[src/rtl/parity_rx_pkg.sv]
// parity_rx_pkg: shared state encoding and frame constants for parity_frame_rx
package parity_rx_pkg;
    typedef enum logic [2:0] {IDLE, START, DATA, PARITY, STOP, WAIT_HIGH} state_t;
    localparam int DATA_W = 8;
    localparam logic [3:0] START_IDX  = 4'd0;
    localparam logic [3:0] PARITY_IDX = 4'd9;
    localparam logic [3:0] STOP_IDX   = 4'd10;
endpackage

[src/rtl/rx_sync.sv]
// rx_sync: two-flop synchronizer with a configurable reset value
module rx_sync #(
    parameter logic RST_VAL = 1'b1
) (
    input  logic clk,
    input  logic rst_n,
    input  logic d,
    output logic q
);
    logic m;
    always_ff @(posedge clk or negedge rst_n)
        if (!rst_n) {q, m} <= {RST_VAL, RST_VAL};
        else        {q, m} <= {m, d};
endmodule

[src/rtl/parity_frame_rx.sv]
// parity_frame_rx: 8-bit data + parity serial frame receiver; RX_GLITCH_FILTER_EN adds 2-of-3 majority sampling
module parity_frame_rx
    import parity_rx_pkg::*;
#(
    parameter int CLKS_PER_BIT = 16
) (
    input  logic              clk,
    input  logic              rst_n,
    input  logic              rx_serial,
    output logic [DATA_W-1:0] data_out,
    output logic              parity_out,
    output logic              frame_valid,
    output logic              frame_error,
    output logic              busy
);
    localparam int CW = $clog2(CLKS_PER_BIT);
    state_t state, state_n;
    logic rxs, smp, tick, valid_n, err_n, par;
    logic [CW-1:0] cnt;
    logic [3:0] bit_idx;
    logic [DATA_W-1:0] sh;
    rx_sync #(.RST_VAL(1'b1)) u_sync (.clk(clk), .rst_n(rst_n), .d(rx_serial), .q(rxs));
`ifdef RX_GLITCH_FILTER_EN
    localparam int OFF = 1;
    logic [1:0] hist;
    always_ff @(posedge clk or negedge rst_n)
        if (!rst_n) hist <= 2'b11;
        else        hist <= {hist[0], rxs};
    // decision one cycle after the sample point: rxs=+1, hist[0]=0, hist[1]=-1
    assign smp = (rxs & hist[0]) | (rxs & hist[1]) | (hist[0] & hist[1]);
`else
    localparam int OFF = 0;
    assign smp = rxs;
`endif
    localparam logic [CW-1:0] FIRST = CW'(CLKS_PER_BIT / 2 - 1 + OFF);
    localparam logic [CW-1:0] LAST  = CW'(CLKS_PER_BIT - 1);
    assign tick = (state == START) ? (cnt == FIRST) : (cnt == LAST);
    assign busy = !(state == IDLE || state == WAIT_HIGH);
    always_ff @(posedge clk or negedge rst_n)
        if (!rst_n) state <= IDLE;
        else        state <= state_n;
    always_comb begin
        state_n = state;
        valid_n = 1'b0;
        err_n   = 1'b0;
        case (state)
            IDLE:      state_n = rxs ? IDLE : START;
            START:     if (tick) state_n = smp ? IDLE : DATA;
            DATA:      if (tick && bit_idx == PARITY_IDX - 4'd1) state_n = PARITY;
            PARITY:    if (tick) state_n = STOP;
            STOP: if (tick && bit_idx == STOP_IDX) begin
                state_n = smp ? IDLE : WAIT_HIGH;
                valid_n = smp;
                err_n   = !smp;
            end
            WAIT_HIGH: state_n = rxs ? IDLE : WAIT_HIGH;
            default:   state_n = IDLE;
        endcase
    end
    always_ff @(posedge clk or negedge rst_n)
        if (!rst_n) begin
            cnt         <= '0;
            bit_idx     <= '0;
            sh          <= '0;
            par         <= 1'b0;
            data_out    <= '0;
            parity_out  <= 1'b0;
            frame_valid <= 1'b0;
            frame_error <= 1'b0;
        end else begin
            cnt         <= (!busy || tick) ? '0 : cnt + 1'b1;
            bit_idx     <= (state == IDLE) ? START_IDX : tick ? bit_idx + 4'd1 : bit_idx;
            sh          <= (state == DATA && tick) ? {smp, sh[DATA_W-1:1]} : sh;
            par         <= (state == PARITY && tick) ? smp : par;
            data_out    <= valid_n ? sh : data_out;
            parity_out  <= valid_n ? par : parity_out;
            frame_valid <= valid_n;
            frame_error <= err_n;
        end
endmodule

[config.mk]
export PLATFORM = ihp-sg13g2
export DESIGN_NAME = parity_frame_rx
export DESIGN_NICKNAME = d
export VERILOG_FILES = /design/src/rtl/parity_rx_pkg.sv /design/src/rtl/rx_sync.sv /design/src/rtl/parity_frame_rx.sv
export SDC_FILE = /design/constraint.sdc
export NUM_CORES = 1
export LEC_CHECK = 0
export BUFFER_PORTS_ARGS = -buffer_cell sg13g2_buf_2
export CAP_MARGIN = 20
export CORE_ASPECT_RATIO = 0.7
export CORE_MARGIN = 20
export CORE_UTILIZATION = 30
export DETAILED_ROUTE_END_ITERATION = 7
export GPL_TIMING_DRIVEN = 0
export HOLD_SLACK_MARGIN = 0.08
export PLACE_DENSITY_LB_ADDON = 0.12
export SYNTH_ARGS = -nofsm -noshare
export SYNTH_HDL_FRONTEND = slang
export SYNTH_SLANG_ARGS = --single-unit
[constraint.sdc]
create_clock -name clk -period 1.75 [get_ports clk]
set_input_delay 0 -clock clk [delete_from_list [all_inputs] [get_ports clk]]
set_output_delay 0 -clock clk [all_outputs]
set_load 0.05 [all_outputs]
# After elaboration in Yosys (flattened, before gate mapping)
# Index checks and enable logic that the tools add are counted.
classes:
  addsub: 2
  n_eq_ne: 13
  mux: 16
  n_reduce_logical: 11
ops:
  columns: ["cell", "count"]
  rows:
  - ["$pmux W3 S6", 1]
  - ["$mux W3", 5]
  - ["$eq A4 B4 Y1 const B", 3]
  - ["$mux W4", 3]
  - ["$add A4 B1 Y4 const B", 2]
  - ["$ne A2 B2 Y1 const B", 4]
  - ["$eq A3 B2 Y1 const B", 2]
  - ["$eq A3 B3 Y1 const B", 2]
  - ["$mux W1", 6]
  - ["$eq A4 B3 Y1 const B", 1]
  - ["$logic_and A1 B1 Y1", 4]
  - ["$reduce_and A4 Y1", 1]
  - ["$eq A3 B1 Y1 const B", 1]
  - ["$logic_not A3 Y1", 1]
  - ["$logic_not A1 Y1", 2]
  - ["$logic_or A1 B1 Y1", 2]
  - ["$mux W2", 1]
  - ["$reduce_bool A2 Y1", 1]
totals:
  ff_bits: 33
  inputBits: 3
  out_inout_bits: 12
  wordCells: 53

# Longest topological paths before layout
# Gate-level depths: netlist of run 1.
depth:
  depth_word: 5
  mapped_depth: 7
  ltp_nobuf: 5

# By module
# Synthesis of run 1 repeated with hierarchy kept, for this count alone.
hier_totals:
  hier_cells: 130
  hier_area_um2: 2772.4
by_module_without_submodules:
  columns: ["mod", "instances", "cells_per_inst", "area_each_um2", "seq_area_each_um2"]
  rows:
  - ["parity_frame_rx", 1, 126, 2659.9, 1518.7]
  - ["rx_sync", 1, 4, 112.5, 98.0]

# Worst setup path before layout of run 1
# No wires, ideal clock.
synth_path:
  path_kind: "reg-to-reg"
  from: "register state[2]"
  to: "register data_out[0]"
  setup_ns: 0.123
  t_arrival_ns: 1.130
  required_ns: 1.627
  slack_ns: 0.497
  stages_incl_launch_ff: 8
  path_buffers: 2
  period_less_slack_ns: 1.253
  path_cell_list: "dfrbpq_1 > buf_16 > nor2_2 > and4_1 > o21ai_1 > nor4_2 > buf_8 > mux2_1"
synth_via:
  elab_chain_len: 5
  elab_cells_between_ends: 6
  cone_classes: "eq/ne: 2; mux: 3; reduce/logical: 1"
synth_rtl:
  columns: ["element", "line", "source"]
  rows:
  - ["start: declaration", "parity_frame_rx.sv:17", "state_t state, state_n;"]
  - ["start signal: assignment", "parity_frame_rx.sv:41", "else state <= state_n;"]
  - ["$eq A3 B1 Y1", "parity_frame_rx.sv:37", "assign tick = (state == START) ? (cnt == FIRST) : (cnt == LAST);"]
  - ["$mux W1", "parity_frame_rx.sv:37", null]
  - ["$logic_and A1 B1 Y1", "parity_frame_rx.sv:51", "STOP: if (tick && bit_idx == STOP_IDX) begin"]
  - ["$mux W1", "parity_frame_rx.sv:51", null]
  - ["$mux W1 *", "parity_frame_rx.sv:46", "case (state)"]
  - ["named net valid_n", "parity_frame_rx.sv:18", "logic rxs, smp, tick, valid_n, err_n, par;"]
  - ["end signal: assignment", "parity_frame_rx.sv:75", "data_out <= valid_n ? sh : data_out;"]
  - ["end: declaration", "parity_frame_rx.sv:10", "output logic [DATA_W-1:0] data_out,"]
# The timed path passes the listed nets; every way through them passes the cells marked *.
# A chain may end at the register's enable or synchronous reset.

# Worst setup path in the final report of run 1
layout_path:
  from: "register state[2]"
  to: "register data_out[5]"
# Same word-level chain as after synthesis.

==> reports/qor.yml, run 1 <==
clock_tree:
  cts_tree: "built"
  cts_made_buffers: 9
  root_buffer: "buf_4"
  ctsLongestPathBuffers: 2
  clk_pin_slew_ns: 0.04
  cts.sinks: 33
  htreeDepth: 3
  clk_latency_ns: 0.22
synthesis:
  yosys.area.top_type: "dfrbpq_1"
  synth_most_common_cell: "dfrbpq_1"
  ys_types: 28
  yosys_warnings: 1
  synthCells: 124
  avgSynthCellArea_um2: 21.7
  ys_seq_area_share_pct: 60.0
  synth_common_cells: "dfrbpq_1 (33), mux2_1 (17), o21ai_1 (10)"
  ys_ff_latch: 33
  synth_nets: 127
  synthTopCellsByArea: "dfrbpq_1 (60%), mux2_1 (11%), o21ai_1 (3.4%)"
  syn_area_um2: 2690
  synthFlopType: "dfrbpq_1"
  synth_top_area_share_pct: 60.0
power:
  clkPwrFrac_pct: 21.0
  power.density_nw_per_um2: 596
  p_leak_nw: 356
  power.switching_mw: 0.414
  combPwrFrac_pct: 14.3
  power_switching_share_pct: 22.4
  p_total_mw: 1.85
  vdd_drop_max_mv: 3.98
  seq_power_share_pct: 64.7
  p_int_mw: 1.44
setup_path:
  crit_fanout: 8
  crit_start: "state[2]$_DFFE_PN0P_"
  reg2reg_from: "state[2]$_DFFE_PN0P_"
  crit_type: "reg2reg"
  end_kind: "flip-flop"
  critPathRequiredTime_ns: 1.86
  crit_arrival_ns: 1.75
  critPathLaunchType: "flip-flop"
placement:
  io_buffer_count: 14
  dp.cells: 146
  dp_hpwl_mm: 3.12
  place.gp.congestion: 0.475
detailed_routing:
  drtPass1Iterations: 4
  vias: 1028
  ant_nets: 0
  metal4_length_um: 63
  metal3_length_mm: 2.06
  wl_metal2_mm: 2.15
  first_iter_violations: 33
  viasPerCell: 6.12
  routedWlPerCell_um: 25.4
  wl_mm: 4.27
  drc: 0
finish:
  drive_gt1_share_pct: 17.9
  stdcell_count: 168
  fill_cells: 530
  nNetsFinal: 166
  n_antenna_cell: 0
  area_growth_pct: 15.2
grt:
  grt_pass1_vias: 1097
  overflow: 0
  grt_pass1_wl_mm: 6.95
  grt_max_degree: 9
  grtUsageTotal_pct: 3.46
  antenna_found_initial: 0
worst_hold_path:
  hp-class: "in2async"
timing:
  whs_ns: 0.126
  fin_skew_ns: 0.00585
  relSlewSlack_pct: 83.4
  drv_slew: 0
  rsz0062_at_grt: "no"
  max_freq_ghz: 0.611
  worst_slew_pin_slew_ns: 0.416
  min_period_over_period_pct: 93.5
  fin_crit_ns: 1.64
  setup_viol: 0
  hold_viol_final: 0
  drv_fanout: 0
floorplanning:
  start_util_pct: 31.6
  tap_cells: 0
  rows: 20
  core_area_um2: 8530
  die_y_um: 119
  die_area_um2: 18300
  die-width_um: 153
  io_pins: 15
flow_run:
  cap_violations: 0
outcome:
  status: "finished clean"
worst max-delay path, stage by stage (launching register included):
cell	delay, ns
dfrbpq_1	0.21
buf_16	0.09
buf_1	0.13
nor2_2	0.11
and4_1	0.21
o21ai_1	0.16
nor4_2	0.16
buf_8	0.12
buf_2	0.15
mux2_1	0.19
power by group through the flow:
stage	logic, mW	registers (mW)	clock network, mW
after floorplan	0.186	1.19	0
after global placement	0.232	1.20	0
after detailed placement	0.251	1.21	0
after CTS	0.254	1.20	0.398
after global routing	0.296	1.21	0.432
final	0.264	1.20	0.389
through the flow:
stage          setup slack (ns)  utilization [%]  area (um^2)  TNS [ns]
2_1_floorplan             0.497                -         2690         0
3_3_place_gp              0.395             33.1         2820         0
3_5_place_dp            -0.0561             33.8         2880    -0.389
4_1_cts                  0.0281             36.0         3070         0
5_1_grt                 0.00687             36.4         3100         0
6_report                  0.113             36.4         3100         0
layer usage:
metal   global-route usage (%)  part of all wire [%]  vias to the layer above
Metal1                       -                     -                      547
Metal5                       0                     0                        -
Metal4                       0                   1.5                        0
Metal3                    6.07                    48                       19
Metal2                    8.00                    50                      462
repair_timing:
item / in CTS / in global routing
hold endpoints to repair: 1 / 0
pin swaps: 0 / 3
gates resized for setup: 1 / 0
setup buffers: 0 / 5
setup endpoints to repair: 8 / 8
hold buffers: 1 / 0
cell type report:
| type | instances | area, um^2 | share of cell area [%] |
|---|---|---|---|
| inverters | 7 | 38.1 | 1.23 |
| clock inverters | 7 | 38.1 | 1.23 |
| repair buffers | 28 | 240 | 7.72 |
| flip-flops and latches | 33 | 1620 | 52.1 |
| plain buffers | 3 | 76.2 | 2.46 |
| clock buffers | 9 | 131 | 4.21 |
| multi-input cells | 81 | 963 | 31.1 |
cells by family after synthesis:
kind of cell | synth area share, %
AND/OR/NAND/NOR | 12.9
flip-flops | 60.0
AO/OA/AOI/OAI | 8.15
multiplexers | 11.4
buffers and inverters | 4.24
XOR/XNOR | 3.23
registers in the layout, summed over array words and instances, names as in the netlist, 3 cells and up:
signal and count:
data_out 8, sh 8, bit_idx 4, cnt 4, state 3
path summary, 6_finish.rpt:
check	endpoint	slack (ns)	cells after the start
hold reg to reg	u_sync.q$_DFF_PN1_	0.19	0
setup reg to reg	data_out[5]$_DFFE_PN0P_	0.11	9
hold / removal	sh[3]$_DFFE_PN0P_	0.13	2
max in group asynchronous	data_out[0]$_DFFE_PN0P_	1.05	4
min in group clk	u_sync.q$_DFF_PN1_	0.19	0
setup / recovery	data_out[5]$_DFFE_PN0P_	0.11	9
cell usage in the layout, fill, tap and decap left out:
cell,count
nor3_2,1
and3_1,1
nor2b_1,2
nand3_1,4
dfrbpq_1,33
mux2_1,17
o21ai_1,10
nor2_1,7
xnor2_1,4
dlygate4sd3_1,1
nor4_2,1
xor2_1,2
nand4_1,1
or4_1,1
nand2b_1,3
buf_8,1
a221oi_1,3
buf_2,15
buf_1,13
and2_1,2
a21oi_1,8
nor2_2,1
buf_16,1
or2_2,1
nand2_1,5
nor4_1,2
nor3_1,3
a21o_1,1
and4_1,1
inv_1,14
buf_4,9
No activity file was read; power rests on OpenSTA's default activity.
==> run 2, diff against run 1 <==
Settings changed: GPL_ROUTABILITY_DRIVEN set to 0, HOLD_SLACK_MARGIN 0.08 to 0.15, RECOVER_POWER set to 50.
==> reports/qor.yml, run 2 (synthesized netlist as in run 1, its figures left out) <==
outcome:
  status: "finished clean"
grt:
  grt_pass1_vias: 1102
  grt_use_metal3_pct: 6.05
  busiest_layer: "Metal2"
  grt_use_metal2_pct: 8.00
  grt_max_degree: 9
  grtUsagemetal4_pct: 0
  overflow: 0
  grtUsageTotal_pct: 3.45
  antenna_found_initial: 0
  grt_pass1_wl_mm: 6.95
detailed_routing:
  wl_mm: 4.24
  first_iter_violations: 48
  ant_nets: 0
  metal3_length_mm: 2.05
  drtPass1Iterations: 4
  vias: 1029
  wl_metal2_mm: 2.09
  drc: 0
  metal4_length_um: 103
  routedWlPerCell_um: 25.1
  viasPerCell: 6.09
finish:
  layout_common_cells: "dfrbpq_1 (33), buf_1 (24), mux2_1 (17)"
  drive_gt1_share_pct: 11.2
  nNetsFinal: 167
  mostFrequentLayoutCell: "dfrbpq_1"
  stdcell_count: 169
  area_growth_pct: 15.0
  largestRegisters: "data_out (8), sh (8)"
  fill_cells: 527
  n_antenna_cell: 0
floorplanning:
  die_y_um: 119
  die-width_um: 153
  core_area_um2: 8530
  io_pins: 15
  tap_cells: 0
  rows: 20
  start_util_pct: 31.6
  die_area_um2: 18300
placement:
  dp.cells: 146
  io_buffer_count: 14
  dp_hpwl_mm: 3.12
timing:
  hold_viol_final: 0
  setup_viol: 0
  max_freq_ghz: 0.612
  drv_slew: 0
  worst_slew_pin_slew_ns: 0.406
  tns_ns: 0
  fin_crit_ns: 1.63
  relSlewSlack_pct: 83.8
  drv_fanout: 0
  rsz0062_at_grt: "no"
  fin_skew_ns: 0.00480
  min_period_over_period_pct: 93.3
clock_tree:
  clk_latency_ns: 0.22
  root_buffer: "buf_4"
  cts.sinks: 33
  htreeDepth: 3
  cts_tree: "built"
  cts_made_buffers: 9
  ctsLongestPathBuffers: 2
  clk_pin_slew_ns: 0.04
setup_path:
  critPathLaunchType: "flip-flop"
  end_kind: "flip-flop"
  crit_arrival_ns: 1.74
  critPathRequiredTime_ns: 1.86
  crit_fanout: 8
  crit_type: "reg2reg"
power:
  vdd_drop_max_mv: 5.13
  p_leak_nw: 356
  power.density_nw_per_um2: 597
  p_total_mw: 1.85
flow_run:
  cap_violations: 0
worst_hold_path:
  hp-class: "reg2reg"
==> run 2: metrics by stage <==
stage               area [um^2]  utilization, %  setup WS (ns)  hold slack (ns)
finish                     3100            36.3          0.117            0.194
global route               3100            36.3        0.00687            0.197
CTS                        3080            36.1         0.0281            0.193
detailed placement         2880            33.8        -0.0561            0.113
global placement           2820            33.1          0.395            0.111
floorplan                  2690               -          0.497           0.0508
==> run 2: worst paths after layout <==
path / startpoint / end / slack, ns / cells after the start
hold reg to reg: u_sync.m$_DFF_PN1_ / u_sync.q$_DFF_PN1_ / 0.19 / 0
setup / recovery: state[2]$_DFFE_PN0P_ / data_out[5]$_DFFE_PN0P_ / 0.12 / 9
min in group asynchronous: rst_n / sh[3]$_DFFE_PN0P_ / 0.47 / 3
setup reg to reg: state[2]$_DFFE_PN0P_ / data_out[5]$_DFFE_PN0P_ / 0.12 / 9
max in group asynchronous: rst_n / data_out[0]$_DFFE_PN0P_ / 0.71 / 5
hold / removal: u_sync.m$_DFF_PN1_ / u_sync.q$_DFF_PN1_ / 0.19 / 0
==> run 2: cell type report <==
cell class | count | area (um^2) | area share [%]
buffer | 3 | 76.2 | 2.46
clock inverter | 7 | 38.1 | 1.23
sequential | 33 | 1620 | 52.2
timing repair buffer | 29 | 236 | 7.61
clock buffer | 9 | 131 | 4.22
inverter | 7 | 38.1 | 1.23
multi-input combinational | 81 | 963 | 31.1
==> run 2: power breakdown <==
group          switching, mW  internal (mW)  total, mW
sequential            0.0696           1.13       1.20
clock                  0.189          0.200      0.389
combinational          0.155          0.110      0.266
total                  0.414           1.44       1.85
==> run 2: layer usage <==
layer / up-vias / part of all wire [%]
Metal3: 22 / 48
Metal4: 0 / 2.4
Metal2: 456 / 49
Metal5: - / 0
Metal1: 551 / -
==> run 2: critical path: stages, from the launching register on <==
cell,delay [ns]
dfrbpq_1,0.21
buf_16,0.09
buf_1,0.13
nor2_2,0.11
and4_1,0.20
o21ai_1,0.16
nor4_2,0.16
buf_8,0.12
buf_2,0.15
mux2_1,0.19
==> run 2: what timing repair did <==
item	CTS	global route
hold buffers	2	0
endpoints found under the hold margin	4	0
resized for setup	1	0
pin swaps	0	3
endpoints found under the setup margin	8	8
setup buffers	0	5
==> run 3, diff against run 2 <==
Settings changed: CORE_ASPECT_RATIO 0.7 to not set, CORE_UTILIZATION 30 to 55.
==> reports/qor.yml, run 3 (synthesized netlist as in run 1, its figures left out) <==
outcome:
  status: "finished clean"
finish:
  area_growth_pct: 14.9
  mostFrequentLayoutCell: "dfrbpq_1"
  largestRegisters: "data_out (8), sh (8)"
  nNetsFinal: 167
  fill_cells: 205
  layout_common_cells: "dfrbpq_1 (33), buf_1 (25), mux2_1 (17)"
  design_area_um2: 3100
  drive_gt1_share_pct: 10.7
  n_antenna_cell: 0
timing:
  setup_ws_ns: 0.147
  fin_crit_ns: 1.60
  drv_slew: 0
  rsz0062_at_grt: "no"
  max_freq_ghz: 0.624
  setup_viol: 0
  drv_fanout: 0
  min_period_over_period_pct: 91.6
  tns_ns: 0
  fin_skew_ns: 0.00689
  worst_slew_pin_slew_ns: 0.361
  hold_viol_final: 0
  relSlewSlack_pct: 85.6
clock_tree:
  cts.sinks: 33
  htreeDepth: 3
  clk_pin_slew_ns: 0.04
  clk_latency_ns: 0.22
  root_buffer: "buf_4"
  cts_made_buffers: 9
  cts_tree: "built"
  ctsLongestPathBuffers: 2
worst_hold_path:
  hp-class: "reg2reg"
floorplanning:
  start_util_pct: 60.2
  die-width_um: 110
  core_area_um2: 4470
  die_area_um2: 12100
  tap_cells: 0
  die_y_um: 110
  rows: 17
  io_pins: 15
setup_path:
  slowest_stage: "dfrbpq_1"
  cp_cell_sequence: "buf_16, buf_1, nor2_2, and4_1, o21ai_1, nor4_2, buf_8, buf_2, mux2_1"
  crit_path_max_incr_delay_ns: 0.21
  crit_type: "reg2reg"
  rrSetupSlack_ns: 0.15
  end_kind: "flip-flop"
  crit_arrival_ns: 1.70
  critPathRequiredTime_ns: 1.85
  cp_top_family: "buffers and inverters"
  crit_fanout: 8
  cp.buffers_inverters: 4
  critPathLaunchType: "flip-flop"
detailed_routing:
  vias: 1056
  routedWlPerCell_um: 24.2
  drc: 0
  ant_nets: 0
  first_iter_violations: 73
  drtPass1Iterations: 4
  wl_mm: 4.09
  viasPerCell: 6.25
grt:
  antenna_found_initial: 0
  grt_max_degree: 9
  grtUsageTotal_pct: 4.90
  grt_pass1_wl_mm: 6.56
  grt_pass1_vias: 1070
  overflow: 0
power:
  p_leak_nw: 105
  power.density_nw_per_um2: 599
  power_switching_share_pct: 22.7
  power.switching_mw: 0.422
  seq_power_share_pct: 64.6
  vdd_drop_max_mv: 7.00
  combPwrFrac_pct: 14.5
  p_int_mw: 1.43
  p_total_mw: 1.86
  clkPwrFrac_pct: 20.9
placement:
  place_area_um2: 2880
  place_ws_ns: -0.0460
  dp_hpwl_mm: 2.92
  io_buffer_count: 14
flow_run:
  cap_violations: 0
run 3: through the flow:
step	hold slack (ns)	std cells	util, %
after detailed placement	0.109	146	64.4
after floorplan	0.0508	124	-
after CTS	0.199	164	68.9
after global routing	0.204	169	69.2
after global placement	0.108	138	63.1
final	0.197	169	69.2
run 3: final timing paths:
check                                     startpoint                      end  cells after the start
worst max-delay path            state[2]$_DFFE_PN0P_  data_out[3]$_DFFE_PN0P_                      9
worst max register to register  state[2]$_DFFE_PN0P_  data_out[3]$_DFFE_PN0P_                      9
worst min register to register    u_sync.m$_DFF_PN1_       u_sync.q$_DFF_PN1_                      0
worst min-delay path              u_sync.m$_DFF_PN1_       u_sync.q$_DFF_PN1_                      0
max in group asynchronous                      rst_n  data_out[3]$_DFFE_PN0P_                      4
min in group asynchronous                      rst_n       u_sync.m$_DFF_PN1_                      3
run 3: layout make-up:
type / count / area [um^2] / area share (%)
repair buffers: 29 / 234 / 7.56
plain buffers: 3 / 76.2 / 2.46
flip-flops and latches: 33 / 1620 / 52.2
clock buffers: 9 / 131 / 4.22
clock inverters: 7 / 38.1 / 1.23
multi-input cells: 81 / 963 / 31.1
inverters: 7 / 38.1 / 1.23
run 3: layer usage:
| layer | up-vias | wire length, um | GRT usage, % | share of wire [%] |
|---|---|---|---|---|
| Metal2 | 489 | 2320 | 13.0 | 57 |
| Metal1 | 551 | - | - | - |
| Metal3 | 16 | 1690 | 7.24 | 41 |
| Metal4 | 0 | 73 | 0.118 | 1.8 |
| Metal5 | - | 0 | 0 | 0 |
run 3: repair_timing:
action / CTS / global route
gates resized for setup: 1 / 0
cloned: 0 / 0
setup buffers: 0 / 5
setup endpoints to repair: 8 / 8
endpoints found under the hold margin: 5 / 0
pin swaps: 0 / 2
hold buffers: 2 / 0
run 3: power groups by stage:
stage | combinational (mW) | sequential (mW) | clock, mW
5_1_grt | 0.293 | 1.21 | 0.422
3_5_place_dp | 0.252 | 1.21 | 0
2_1_floorplan | 0.186 | 1.19 | 0
4_1_cts | 0.256 | 1.20 | 0.394
3_3_place_gp | 0.227 | 1.20 | 0
6_report | 0.269 | 1.20 | 0.387
